==> config.mk <==
export PLATFORM = asap7
export DESIGN_NAME = vga_timing_gen
export DESIGN_NICKNAME = d
export VERILOG_FILES = /design/src/rtl/vga_timing_pkg.sv /design/src/rtl/vga_timing_gen_sig_delay.sv /design/src/rtl/vga_timing_gen.sv
export SDC_FILE = /design/constraint.sdc
export NUM_CORES = 1
export LEC_CHECK = 0
export BUFFER_PORTS_ARGS = -buffer_cell BUFx2_ASAP7_75t_R
export CAP_MARGIN = 20
export CORE_MARGIN = 2.5
export CORE_UTILIZATION = 55
export CORNER = BC
export CTS_CLUSTER_DIAMETER = 8
export CTS_CLUSTER_SIZE = 40
export DETAILED_ROUTE_END_ITERATION = 12
export GPL_TIMING_DRIVEN = 1
export PLACE_DENSITY = 0.81
export SKIP_LAST_GASP = 1
export SLEW_MARGIN = 25
export SYNTH_ARGS = -nofsm -noshare
export SYNTH_HDL_FRONTEND = slang
export SYNTH_SLANG_ARGS = --single-unit
==> constraint.sdc <==
# times in ps, capacitances in fF
create_clock -name clk -period 300 [get_ports clk]
set_input_delay 30 -clock clk [delete_from_list [all_inputs] [get_ports clk]]
set_output_delay 30 -clock clk [all_outputs]
set_load 1 [all_outputs]
==> src/rtl/vga_timing_pkg.sv <==
// Shared mode constants, polarity codes and elaboration helpers for the VGA raster
// timing generator.
package vga_timing_pkg;

    localparam logic POL_ACTIVE_LOW  = 1'b0;
    localparam logic POL_ACTIVE_HIGH = 1'b1;

    localparam int MAX_DLY = 16;

    // One axis of a video mode, in line order: sync, back porch, active, front porch.
    typedef struct packed {
        int sync;
        int bp;
        int act;
        int fp;
    } axis_timing_t;

    localparam axis_timing_t SVGA_800X600_H = '{sync: 128, bp: 88, act: 800, fp: 40};
    localparam axis_timing_t SVGA_800X600_V = '{sync: 4,   bp: 23, act: 600, fp: 1};
    localparam axis_timing_t VGA_640X480_H  = '{sync: 96,  bp: 48, act: 640, fp: 16};
    localparam axis_timing_t VGA_640X480_V  = '{sync: 2,   bp: 33, act: 480, fp: 10};

    typedef struct packed {
        logic hs;
        logic vs;
        logic de;
    } sync_bus_t;

    // Bits needed to hold value-1, i.e. the width of a 0..value-1 counter.
    function automatic int clog2(input int value);
        int result;
        int remaining;
        result    = 0;
        remaining = value - 1;
        while (remaining > 0) begin
            result++;
            remaining = remaining >> 1;
        end
        return result;
    endfunction

endpackage

==> src/rtl/vga_timing_gen_sig_delay.sv <==
// Enable-gated shift register used to realign sync/DE with downstream pipeline latency.
// DEPTH=0 degenerates to a straight wire.
module sig_delay #(
    parameter int W     = 1,
    parameter int DEPTH = 1
) (
    input  logic         clk,
    input  logic         rst,
    input  logic         i_en,
    input  logic [W-1:0] i_rst_val,
    input  logic [W-1:0] i_data,
    output logic [W-1:0] o_data
);

    if (DEPTH == 0) begin : g_bypass
        logic w_unused;
        assign w_unused = ^{clk, rst, i_en, i_rst_val};
        assign o_data   = i_data;
    end else begin : g_shift
        logic [W-1:0] r_stage [DEPTH];

        // NOTE: every stage is reset, not just the output, so the first DEPTH steps
        // after reset show idle levels rather than stale sync from the previous frame.
        always_ff @(posedge clk or posedge rst) begin
            if (rst) begin
                for (int i = 0; i < DEPTH; i++) begin
                    r_stage[i] <= i_rst_val;
                end
            end else if (i_en) begin
                r_stage[0] <= i_data;
                for (int i = 1; i < DEPTH; i++) begin
                    r_stage[i] <= r_stage[i-1];
                end
            end
        end

        assign o_data = r_stage[DEPTH-1];
    end

endmodule

==> src/rtl/vga_timing_gen.sv <==
// Parametrised VGA raster timing generator: h/v counters, registered sync/DE/coordinates,
// line/frame pulses and a latency-matched copy of hs/vs/de.
module vga_timing_gen
    import vga_timing_pkg::*;
#(
    parameter int   CW     = 11,
    parameter int   H_SYNC = SVGA_800X600_H.sync,
    parameter int   H_BP   = SVGA_800X600_H.bp,
    parameter int   H_ACT  = SVGA_800X600_H.act,
    parameter int   H_FP   = SVGA_800X600_H.fp,
    parameter int   V_SYNC = SVGA_800X600_V.sync,
    parameter int   V_BP   = SVGA_800X600_V.bp,
    parameter int   V_ACT  = SVGA_800X600_V.act,
    parameter int   V_FP   = SVGA_800X600_V.fp,
    parameter logic HS_POL = POL_ACTIVE_LOW,
    parameter logic VS_POL = POL_ACTIVE_LOW,
    parameter int   DLY    = 0
) (
    input  logic          clk,
    input  logic          rst,
    input  logic          en,
    output logic [CW-1:0] hcount,
    output logic [CW-1:0] vcount,
    output logic          hs,
    output logic          vs,
    output logic          de,
    output logic [CW-1:0] x,
    output logic [CW-1:0] y,
    output logic          line_start,
    output logic          frame_start,
    output logic          hs_d,
    output logic          vs_d,
    output logic          de_d
);

    localparam int H_TOTAL = H_SYNC + H_BP + H_ACT + H_FP;
    localparam int V_TOTAL = V_SYNC + V_BP + V_ACT + V_FP;

    if (CW < 1 || CW > 30 ||
        H_SYNC < 1 || H_BP < 1 || H_ACT < 1 || H_FP < 1 ||
        V_SYNC < 1 || V_BP < 1 || V_ACT < 1 || V_FP < 1 ||
        clog2(H_TOTAL) > CW || clog2(V_TOTAL) > CW ||
        DLY < 0 || DLY > MAX_DLY) begin : g_bad_params
        $fatal(1, "vga_timing_gen: illegal timing parameter set");
    end

    localparam logic [CW-1:0] H_LAST      = CW'(H_TOTAL - 1);
    localparam logic [CW-1:0] V_LAST      = CW'(V_TOTAL - 1);
    localparam logic [CW-1:0] H_SYNC_END  = CW'(H_SYNC);
    localparam logic [CW-1:0] V_SYNC_END  = CW'(V_SYNC);
    localparam logic [CW-1:0] H_ACT_START = CW'(H_SYNC + H_BP);
    localparam logic [CW-1:0] V_ACT_START = CW'(V_SYNC + V_BP);
    localparam logic [CW-1:0] H_ACT_END   = CW'(H_SYNC + H_BP + H_ACT);
    localparam logic [CW-1:0] V_ACT_END   = CW'(V_SYNC + V_BP + V_ACT);

    logic [CW-1:0] r_hcount;
    logic [CW-1:0] r_vcount;
    logic          r_hs;
    logic          r_vs;
    logic          r_de;
    logic [CW-1:0] r_x;
    logic [CW-1:0] r_y;
    logic          r_line_start;
    logic          r_frame_start;

    logic          w_h_wrap;
    logic          w_v_wrap;
    logic          w_h_act;
    logic          w_v_act;
    logic          w_de;
    sync_bus_t     w_sync_now;
    sync_bus_t     w_sync_idle;
    sync_bus_t     w_sync_dly;

    assign w_h_wrap = (r_hcount == H_LAST);
    assign w_v_wrap = (r_vcount == V_LAST);
    assign w_h_act  = (r_hcount >= H_ACT_START) && (r_hcount < H_ACT_END);
    assign w_v_act  = (r_vcount >= V_ACT_START) && (r_vcount < V_ACT_END);
    assign w_de     = w_h_act && w_v_act;

    // NOTE: sequential state uses non-blocking assignments so every register samples
    // the pre-edge counter values, which is what gives the decode its one-step latency.
    always_ff @(posedge clk or posedge rst) begin
        if (rst) begin
            r_hcount <= '0;
            r_vcount <= '0;
        end else if (en) begin
            if (w_h_wrap) begin
                r_hcount <= '0;
                r_vcount <= w_v_wrap ? '0 : r_vcount + 1'b1;
            end else begin
                r_hcount <= r_hcount + 1'b1;
            end
        end
    end

    // Registered decode of the current counters.
    always_ff @(posedge clk or posedge rst) begin
        if (rst) begin
            r_hs          <= ~HS_POL;
            r_vs          <= ~VS_POL;
            r_de          <= 1'b0;
            r_x           <= '0;
            r_y           <= '0;
            r_line_start  <= 1'b0;
            r_frame_start <= 1'b0;
        end else if (en) begin
            r_hs          <= (r_hcount < H_SYNC_END) ? HS_POL : ~HS_POL;
            r_vs          <= (r_vcount < V_SYNC_END) ? VS_POL : ~VS_POL;
            r_de          <= w_de;
            r_x           <= w_de ? r_hcount - H_ACT_START : '0;
            r_y           <= w_de ? r_vcount - V_ACT_START : '0;
            r_line_start  <= (r_hcount == '0);
            r_frame_start <= (r_hcount == '0) && (r_vcount == '0);
        end
    end

    assign w_sync_now  = '{hs: r_hs, vs: r_vs, de: r_de};
    assign w_sync_idle = '{hs: ~HS_POL, vs: ~VS_POL, de: 1'b0};

    sig_delay #(
        .W     ($bits(sync_bus_t)),
        .DEPTH (DLY)
    ) u_sync_delay (
        .clk       (clk),
        .rst       (rst),
        .i_en      (en),
        .i_rst_val (w_sync_idle),
        .i_data    (w_sync_now),
        .o_data    (w_sync_dly)
    );

    assign hcount      = r_hcount;
    assign vcount      = r_vcount;
    assign hs          = r_hs;
    assign vs          = r_vs;
    assign de          = r_de;
    assign x           = r_x;
    assign y           = r_y;
    assign line_start  = r_line_start;
    assign frame_start = r_frame_start;
    assign hs_d        = w_sync_dly.hs;
    assign vs_d        = w_sync_dly.vs;
    assign de_d        = w_sync_dly.de;

endmodule

==> results of run 1 <==
[per-layer routing]
layer  share of wire (%)  vias to the layer above
M1                     -                     1033
M2                    36                     1566
M3                    46                      216
M4                    14                       32
M5                   3.6                        0
M6                     0                        0
M7                     0                        -
[critical path: stages (launching register included)]
cell	delay [ps]
DFFASRHQNx1	69
OA21x2	37
OR2x2	23
AOI211x1	11
BUFx3	25
AO32x1	23
[power by group through the flow]
| stage | clock network (uW) | registers, uW | logic (uW) |
|---|---|---|---|
| 2_1_floorplan | 0 | 288 | 322 |
| 3_3_place_gp | 0 | 331 | 330 |
| 3_5_place_dp | 0 | 332 | 333 |
| 4_1_cts | 132 | 326 | 334 |
| 5_1_grt | 137 | 333 | 349 |
| 6_report | 131 | 327 | 331 |
[area by class of cell]
cell class | instances | share of cell area [%]
flip-flops and latches | 47 | 38.9
multi-input cells | 145 | 36.9
repair buffers | 56 | 9.02
inverters | 50 | 4.94
tie cells | 49 | 4.68
well taps | 60 | 3.82
clock buffers | 6 | 1.31
clock inverters | 2 | 0.382
[cells in the mapped netlist (2+ instances only)]
cell type    count  area (um^2)
AND3x1           9        0.787
AO32x1          21         2.45
OR5x1            5        0.583
XNOR2x2         20         3.21
BUFx2           10        0.729
OA21x2          10         1.02
OR4x1           10         1.02
NOR2x1           8        0.700
AND2x2           5        0.437
AO22x1           2        0.262
XNOR2x1          2        0.350
BUFx6f           7         1.02
OA211x2          2        0.233
INVx2            5        0.292
BUFx4f           3        0.350
OR2x2            8        0.700
BUFx3           11        0.962
AOI21x1          4        0.467
NAND3x1          2        0.321
OR3x1            5        0.437
AO21x1           5        0.437
AND4x1           3        0.306
AND5x1           6        0.700
DFFASRHQNx1     47         17.8
XOR2x2           2        0.321
INVx1           45         1.97
OAI21x1          5        0.583
AOI211x1         4        0.700
[final timing paths]
kind / startpoint / end / slack (ps) / cells past startpoint
worst min register to register: hs / hs / 40 / 1
min in group clk: en / vs / 13 / 3
worst max register to register: vcount[1] / y[9] / 93 / 5
worst max-delay path: vcount[1] / y[9] / 93 / 5
max in group asynchronous: rst / y[4] / 223 / 3
worst min-delay path: rst / x[5] / 8 / 2
[cells by family after synthesis]
kind of cell           after synthesis  synth area share [%]
AO/OA/AOI/OAI                       54                  15.7
XOR/XNOR                            24                  9.67
buffers and inverters               81                  13.3
flip-flops                          47                  44.4
other                                2                 0.218
AND/OR/NAND/NOR                     67                  16.8
[per-stage QoR]
step	area, um^2	setup WS [ps]	total power (uW)	cells
floorplan	42.2	118	610	322
global placement	44.9	98.0	661	406
detailed placement	44.9	95.6	666	406
CTS	45.7	95.2	792	414
global route	45.8	87.1	819	415
finish	45.8	93.1	789	415
[state kept, by name (all words and copies together) (netlist names), 10 cells and up]
name and count:
vcount 11, x 10, y 10, hcount 11
[layout by cell type (no fill, tap or decap), types with 6 or more instances in the layout]
| cell type | n |
|---|---|
| NOR2x1 | 8 |
| TIEHIx1 | 47 |
| OR2x2 | 8 |
| INVx1 | 45 |
| OR4x1 | 10 |
| XNOR2x2 | 20 |
| AO32x1 | 21 |
| DFFASRHQNx1 | 47 |
| BUFx2 | 58 |
| AND3x1 | 9 |
| AND5x1 | 6 |
| OA21x2 | 10 |
[timing repair]
| action | 4_1_cts | 5_1_grt |
|---|---|---|
| hold buffers | 0 | 1 |
| resized for setup | 0 | 0 |
| hold endpoints to repair | 0 | 1 |
| setup endpoints to repair | 0 | 0 |
==> out/metrics.cfg, run 1 <==
[yosys]
synthArstFlopShare_pct = 100
yosysUniqueCellTypes = 37
yosys_register_bits = 47
ys.flop_type = DFFASRHQNx1
syn_inst = 275
syn_area_um2 = 40.1
synth_seq_area_share_pct = 44.4
syn_avg_cell_area_um2 = 0.146
ys_warn_count = 1

[floorplanning]
die_h_um = 13.5
pin_count = 55
die-area_um2 = 183
rows = 30
core_um2 = 68.7
die_x_um = 13.5
start_util_pct = 58.4

[finish]
n_fill_cell = 404
diodes = 0
multi_input_area_um2 = 16.9
final-seq-area_um2 = 17.8
post-route-util_pct = 66.6
area_delta_synth_final_pct = 14.1
drive_gt1_share_pct = 34.1
fin_nets = 357

[clocking]
clockBufferDepth = 2
ctsHtreeMaxLevel = 2
clk_latency_ps = 42
cts.sinks = 47
cts_tree = done
numCtsBuffers = 5
cts_setup_buffers = 0
path_clk_slew_ps = 34
cts_root_buf = BUFx2

[route]
drt-total-wl_um = 839
wl_m4_um = 117
wl_per_cell_um = 2.02
final_antenna_net_count = 0
drt-m2-wl_um = 306
avgViaCountPerCell = 6.86
drtPass1Iterations = 4
routed-wl-m3_um = 385
num_vias = 2847
route.detailed.drc = 0
drt_iter0_drc = 65

[sta]
rsz0062_at_grt = false
slew_headroom_pct = 64.2
finalHoldViolCount = 0
finalSetupViolCount = 0
skew_ps = 4.14
tightestPinTransition_ps = 115
slew_viol_final = 0
finalCritPeriodShare_pct = 69.0
hold_slack_ps = 8.26
fmax_ghz = 4.83
min_period_ps = 207
fin_tns_setup_ps = 0

[pwr]
switching_share_pct = 38.3
leakagePower_uw = 0.0227
ir_drop_uv = 4160
p_sw_uw = 302
p_clk_share_pct = 16.6
p_per_area_nw_per_um2 = 17200
p_comb_share_pct = 42.0
pwr-share-seq_pct = 41.4
p_int_uw = 486

[critical_path]
worst-path-max-fanout = 21
crit_path_start_kind = flip-flop
required_ps = 328
critical_path_class = reg2reg
crit_arrival_ps = 235
critPathCaptureType = flip-flop

[job]
cap_violations = 0

[grt]
busiest_layer = M2
grt_pass1_vias = 2509
use_m2_pct = 13.1
grt_use_total_pct = 5.66
groute.layer.m3.usage_pct = 10.4
overflow = 0
grt_pass1_wl_mm = 1.35
grt_start_max_net_pins = 30
gr-usage-m4_pct = 2.87

[outcome]
outcome = finished clean

[placed_design]
gp_congestion = 0.547
dp_hpwl_um = 667
port_buffers = 52

[min_path]
worstHoldPathType = in2async

No activity file was read; power rests on OpenSTA's default activity.
==> run 2: changes to the inputs <==
--- a/config.mk
+++ b/config.mk
@@ -5,16 +5,17 @@
 export SDC_FILE = /design/constraint.sdc
 export NUM_CORES = 1
 export LEC_CHECK = 0
+export ABC_AREA = 1
 export BUFFER_PORTS_ARGS = -buffer_cell BUFx2_ASAP7_75t_R
 export CAP_MARGIN = 20
 export CORE_MARGIN = 2.5
-export CORE_UTILIZATION = 55
+export CORE_UTILIZATION = 52
 export CORNER = BC
 export CTS_CLUSTER_DIAMETER = 8
 export CTS_CLUSTER_SIZE = 40
 export DETAILED_ROUTE_END_ITERATION = 12
 export GPL_TIMING_DRIVEN = 1
-export PLACE_DENSITY = 0.81
+export PLACE_DENSITY = 0.8
 export SKIP_LAST_GASP = 1
 export SLEW_MARGIN = 25
 export SYNTH_ARGS = -nofsm -noshare
==> constraint.sdc (replaced) <==
# times in ps, capacitances in fF
create_clock -name clk -period 170 [get_ports clk]
set_input_delay 17 -clock clk [delete_from_list [all_inputs] [get_ports clk]]
set_output_delay 17 -clock clk [all_outputs]
set_load 1 [all_outputs]
==> run 2 against run 1 <==
Against the previous run:
- the run now ends with setup timing unresolved
- clock power grew 41%
- design area up 29%
- non-clock buffer count up 88
- register-to-register slack got worse by 110 ps
- maximum frequency rose by 13%
- total power rose by 69%
- synthesized cell count rose by 12%
- hold slack worse by 3.8 ps
- clock-buffer cell count unchanged
- combinational power grew 130%
==> out/metrics.cfg, run 2 <==
[critical_path]
cp-startpoint = hcount[8]
path_buf_inv = 1
crit_path_max_incr_delay_ps = 49
path_cells = NAND2x1 > INVx1 > NAND3x1 > NOR2x2 > NAND2x1 > XOR2x2
crit_path_frequent_cell = NAND2x1
worst-path-max-fanout = 7
critPathTopFamily = simple AND/OR/NAND/NOR gates
critPathCaptureType = flip-flop
crit_arrival_ps = 213
crit_path_start_kind = flip-flop
required_ps = 199
critical_path_class = reg2reg
slowest_stage = DFFASRHQNx1
r2r_start = hcount[8]

[sta]
fmax_ghz = 5.44
finalSetupViolCount = 34
tightestPinTransition_ps = 105
rsz0062_at_grt = true
hold_slack_ps = 4.42
finalHoldViolCount = 0
setup_ws_ps = -13.8
slew_headroom_pct = 67.2
finalCritPeriodShare_pct = 108
slew_viol_final = 0
skew_ps = 4.47
min_period_ps = 184

[route]
num_vias = 3230
drt_iter0_drc = 54
routed-wl-m3_um = 501
drtPass1Iterations = 2
wl_per_cell_um = 1.77
drt-m2-wl_um = 322
route.detailed.drc = 0
drt-total-wl_um = 985
avgViaCountPerCell = 5.81
wl_m4_um = 128
final_antenna_net_count = 0

[grt]
grt_pass1_vias = 3044
grt_start_max_net_pins = 26
overflow = 0
grt_pass1_wl_mm = 1.49
grt_use_total_pct = 5.82

[outcome]
outcome = complete, but fails checks
violations = setup timing

[yosys]
synth_top_area_share_pct = 41.6
ys_warn_count = 1
synth.area.top_cells = DFFASRHQNx1 (42%), NAND2x1 (10%), OAI21x1 (9.0%)
syn_avg_cell_area_um2 = 0.139
syn_area_um2 = 42.8
synthArstFlopShare_pct = 100
yosysUniqueCellTypes = 31
synth_seq_area_share_pct = 41.6
syn_inst = 309
ys_top_cells_by_count = NAND2x1 (50), INVx1 (49), DFFASRHQNx1 (47)
ys.flop_type = DFFASRHQNx1
synth_top_area_cell = DFFASRHQNx1
yosys_register_bits = 47
yosysMostFrequentCell = NAND2x1

[finish]
finalNonFillerCells = 556
final_common_cell = BUFx3
fin_nets = 495
drive_gt1_share_pct = 43.7
finalInstanceArea_um2 = 59.0
final_cell_mix = BUFx3 (79), BUFx2 (57), NAND2x1 (48)
n_fill_cell = 400
diodes = 0
area_delta_synth_final_pct = 37.8

[placed_design]
dp_slack_ps = -3.96
dp_hpwl_um = 764
port_buffers = 52
gp_congestion = 0.555
placed_cell_area_um2 = 55.3
dp.cells = 523

[pwr]
leakagePower_uw = 0.0396
pwr-share-seq_pct = 29.8
switching_share_pct = 40.4
p_sw_uw = 538
p_per_area_nw_per_um2 = 22600
power_uw = 1330
ir_drop_uv = 7690
p_clk_share_pct = 13.9
p_int_uw = 795
p_comb_share_pct = 56.3

[floorplanning]
die_h_um = 14.1
die-area_um2 = 198
die_x_um = 14.1
pin_count = 55
core_um2 = 77.9
start_util_pct = 55.0
rows = 32

[clocking]
cts.sinks = 47
cts_tree = done
clk_latency_ps = 42
path_clk_slew_ps = 31
numCtsBuffers = 5
cts_root_buf = BUFx2
ctsHtreeMaxLevel = 2
clockBufferDepth = 2

[min_path]
worstHoldPathType = in2async

[job]
cap_violations = 0

==> run 2: cell count changes after synthesis, sizes merged, moves of 16 or more <==
cell   delta
AO32     -21
XOR2     +19
OAI21    +28
XNOR2    -21
BUF      -16
NAND2    +57
NOR2     +20
==> run 2: final cells by class <==
cell class / count / area (um^2) / area share [%]
clock inverters: 1 / 0.0729 / 0.124
flip-flops and latches: 47 / 17.8 / 30.2
well taps: 64 / 1.87 / 3.16
clock buffers: 6 / 0.437 / 0.741
repair buffers: 144 / 12.7 / 21.5
tie cells: 49 / 2.14 / 3.63
multi-input cells: 188 / 21.2 / 36.0
inverters: 57 / 2.77 / 4.69
==> run 2: timing repair <==
item / in CTS / in global routing
pin swaps: 19 / 24
setup buffers: 7 / 18
setup endpoints to repair: 37 / 43
hold buffers: 2 / 0
gates resized for setup: 10 / 18
endpoints found under the hold margin: 11 / 0
==> run 2: through the flow <==
stage / setup TNS (ps) / util [%]
final: -288 / 75.7
after CTS: -199 / 73.1
after global placement: -3.05 / 71.0
after global routing: -440 / 75.7
after floorplan: -229 / -
after detailed placement: -72.8 / 71.0
==> run 2: final timing paths <==
| kind | to | slack (ps) | cells after the start |
|---|---|---|---|
| worst max-delay path | vcount[3] | -14 | 6 |
| worst min-delay path | vcount[1] | 4 | 3 |
| worst max register to register | vcount[3] | -14 | 6 |
| worst min register to register | de | 40 | 1 |
| max in group asynchronous | x[3] | 104 | 4 |
| min in group clk | line_start | 11 | 4 |
==> run 2: cell families (layout without fill, tap and decap cells) <==
group           after synthesis  in the layout  synth area share (%)
xor+xnor                     22             22                  8.24
simple gates                116            116                  26.7
other cells                   2             49                 0.204
flops                        47             47                  41.6
compound gates               50             50                  13.7
buf+inv                      72            208                  9.57
==> run 2: metal layers <==
layer | track usage [%] | part of all wire, % | vias up
M2 | 11.8 | 33 | 1750
M5 | 1.37 | 3.1 | 0
M1 | - | - | 1250
M3 | 12.4 | 51 | 196
M7 | 0 | 0 | -
M6 | 0 | 0 | 0
M4 | 2.65 | 13 | 34
==> run 2: worst register-to-register path, stage by stage (launching register included) <==
cell         delay [ps]
DFFASRHQNx1          49
NAND2x1              17
INVx1                13
NAND3x1              21
NOR2x2               24
NAND2x1              20
XOR2x2               26
==> run 2: power by group through the flow <==
stage               Combinational (uW)  Sequential [uW]  Clock, uW
floorplan                          426              421          0
CTS                                669              399        186
global route                       782              400        197
detailed placement                 665              409          0
global placement                   657              408          0
finish                             751              397        185
==> run 3: changes to the inputs <==
--- a/config.mk
+++ b/config.mk
@@ -9,13 +9,14 @@
 export BUFFER_PORTS_ARGS = -buffer_cell BUFx2_ASAP7_75t_R
 export CAP_MARGIN = 20
 export CORE_MARGIN = 2.5
-export CORE_UTILIZATION = 52
+export CORE_UTILIZATION = 53
 export CORNER = BC
+export CTS_BUF_LIST = BUFx4_ASAP7_75t_R
 export CTS_CLUSTER_DIAMETER = 8
 export CTS_CLUSTER_SIZE = 40
 export DETAILED_ROUTE_END_ITERATION = 12
 export GPL_TIMING_DRIVEN = 1
-export PLACE_DENSITY = 0.8
+export PLACE_DENSITY = 0.81
 export SKIP_LAST_GASP = 1
 export SLEW_MARGIN = 25
 export SYNTH_ARGS = -nofsm -noshare
==> run 3 against run 2 <==
Against the previous run:
- the flow still finishes with violations (setup timing)
- sequential cell count did not move
- clock-buffer cell count is 1 lower
- worst setup slack improved by 4.0 ps
- wire length grew 1.7%
- maximum frequency is 2.2% higher
- largest power group unchanged
==> out/metrics.cfg, run 3 (same netlist as run 2, synthesis figures left out) <==
[finish]
finalInstanceArea_um2 = 59.2
final_cell_mix = BUFx3 (80), BUFx2 (51), NAND2x1 (47), DFFASRHQNx1 (47), TIEHIx1 (47)
finalNonFillerCells = 556
fin_nets = 494
final_common_cell = BUFx3
area_delta_synth_final_pct = 38.3
diodes = 0
drive_gt1_share_pct = 43.9

[outcome]
outcome = complete, but fails checks
violations = setup timing

[critical_path]
crit_path_max_incr_delay_ps = 55
r2r_end = x[3]
r2r_start = vcount[5]
worst-path-max-fanout = 7
slowest_stage = DFFASRHQNx1
reg2regPathDepth = 8
crit_arrival_ps = 210
critPathCaptureType = flip-flop
critPathTopFamily = simple AND/OR/NAND/NOR gates
critical_path_class = reg2reg
crit_path_start_kind = flip-flop
path_buf_inv = 1
r2r_slack_ps = -10
path_cells = NAND2x2 > NOR2x2 > NAND2x2 > NOR2x1 > NOR2x1 > NAND3x2 > BUFx6f > OAI21x1
required_ps = 200

[clocking]
path_clk_slew_ps = 22
numCtsBuffers = 5
ctsHtreeMaxLevel = 2
cts.sinks = 47
clockBufferDepth = 2
cts_root_buf = BUFx4
cts_tree = done
clk_latency_ps = 44

[grt]
grt_pass1_vias = 3020
overflow = 0
grt_use_total_pct = 5.88
grt_pass1_wl_mm = 1.50
grt_start_max_net_pins = 26

[sta]
setup_ws_ps = -9.75
min_period_ps = 180
fmax_ghz = 5.56
slew_headroom_pct = 71.6
skew_ps = 3.42
slew_viol_final = 0
finalCritPeriodShare_pct = 106
tightestPinTransition_ps = 90.9
rsz0062_at_grt = true
finalSetupViolCount = 32
finalHoldViolCount = 0

[pwr]
p_per_area_nw_per_um2 = 23800
leakagePower_uw = 0.0395
power_uw = 1410
ir_drop_uv = 9020

[placed_design]
dp_hpwl_um = 740
dp.cells = 522
placed_cell_area_um2 = 55.0
dp_slack_ps = -7.98
port_buffers = 52
gp_congestion = 0.569

[route]
wl_per_cell_um = 1.80
drtPass1Iterations = 2
avgViaCountPerCell = 5.78
drt_iter0_drc = 69
route.detailed.drc = 0
drt-total-wl_mm = 1.00
final_antenna_net_count = 0
num_vias = 3212

[job]
cap_violations = 0

[floorplanning]
die-area_um2 = 196
die_h_um = 14.0
rows = 32
die_x_um = 14.0
core_um2 = 77.0
start_util_pct = 55.6
pin_count = 55

[min_path]
worstHoldPathType = in2async

run 3: cell count changes in the layout (fill, tap and decap cells not counted), sizes merged:
cell	previous run	this run
INV	58	60
BUF	150	148
run 3: worst reg2reg max path, delay by kind of cell (launching register included):
kind,cells,stage delay [ps]
flip-flops,1,55
buffers and inverters,1,19
AO/OA/AOI/OAI,1,14
AND/OR/NAND/NOR,6,79
run 3: what timing repair did:
item	in CTS	in global routing
hold endpoints to repair	10	0
endpoints found under the setup margin	33	42
resized for setup	8	21
hold buffers	2	0
gates cloned	1	0
setup buffers	13	10
pin swaps	15	18
run 3: per-stage QoR:
stage | hold slack (ps) | util [%] | setup TNS (ps)
5_1_grt | 3.64 | 76.9 | -374
4_1_cts | 1.64 | 74.8 | -176
6_report | 2.51 | 76.9 | -192
3_5_place_dp | 38.0 | 71.5 | -113
3_3_place_gp | 37.4 | 71.5 | -50.2
2_1_floorplan | 34.8 | - | -229
run 3: worst max path at each step:
stage	startpoint	slack (ps)	cells after the start	end
4_1_cts	vcount[6]	-9	8	x[3]
5_1_grt	hcount[4]	-16	7	x[1]
3_5_place_dp	hcount[8]	-8	6	vcount[10]
6_report	vcount[5]	-10	8	x[3]
2_1_floorplan	hcount[1]	-17	6	vcount[3]
3_3_place_gp	vcount[5]	-3	8	x[5]
run 3: power by group:
group | internal [uW] | switching, uW
sequential | 355 | 46.6
clock | 81.3 | 146
combinational | 404 | 374
total | 840 | 567
run 3: final cells by class:
cell class | count | area [um^2]
Tie cell | 49 | 2.14
Tap cell | 64 | 1.87
Fill cell | 340 | 17.8
Timing Repair Buffer | 143 | 12.4
Clock inverter | 3 | 0.233
Inverter | 57 | 2.74
Clock buffer | 5 | 0.510
Sequential cell | 47 | 17.8
Multi-Input combinational cell | 188 | 21.5
run 3: per-layer routing:
| layer | track usage (%) | wire length (um) | up-vias |
|---|---|---|---|
| M5 | 1.24 | 24 | 0 |
| M1 | - | - | 1248 |
| M7 | 0 | 0 | - |
| M4 | 2.65 | 113 | 38 |
| M2 | 12.0 | 339 | 1749 |
| M3 | 12.5 | 525 | 177 |
| M6 | 0 | 0 | 0 |
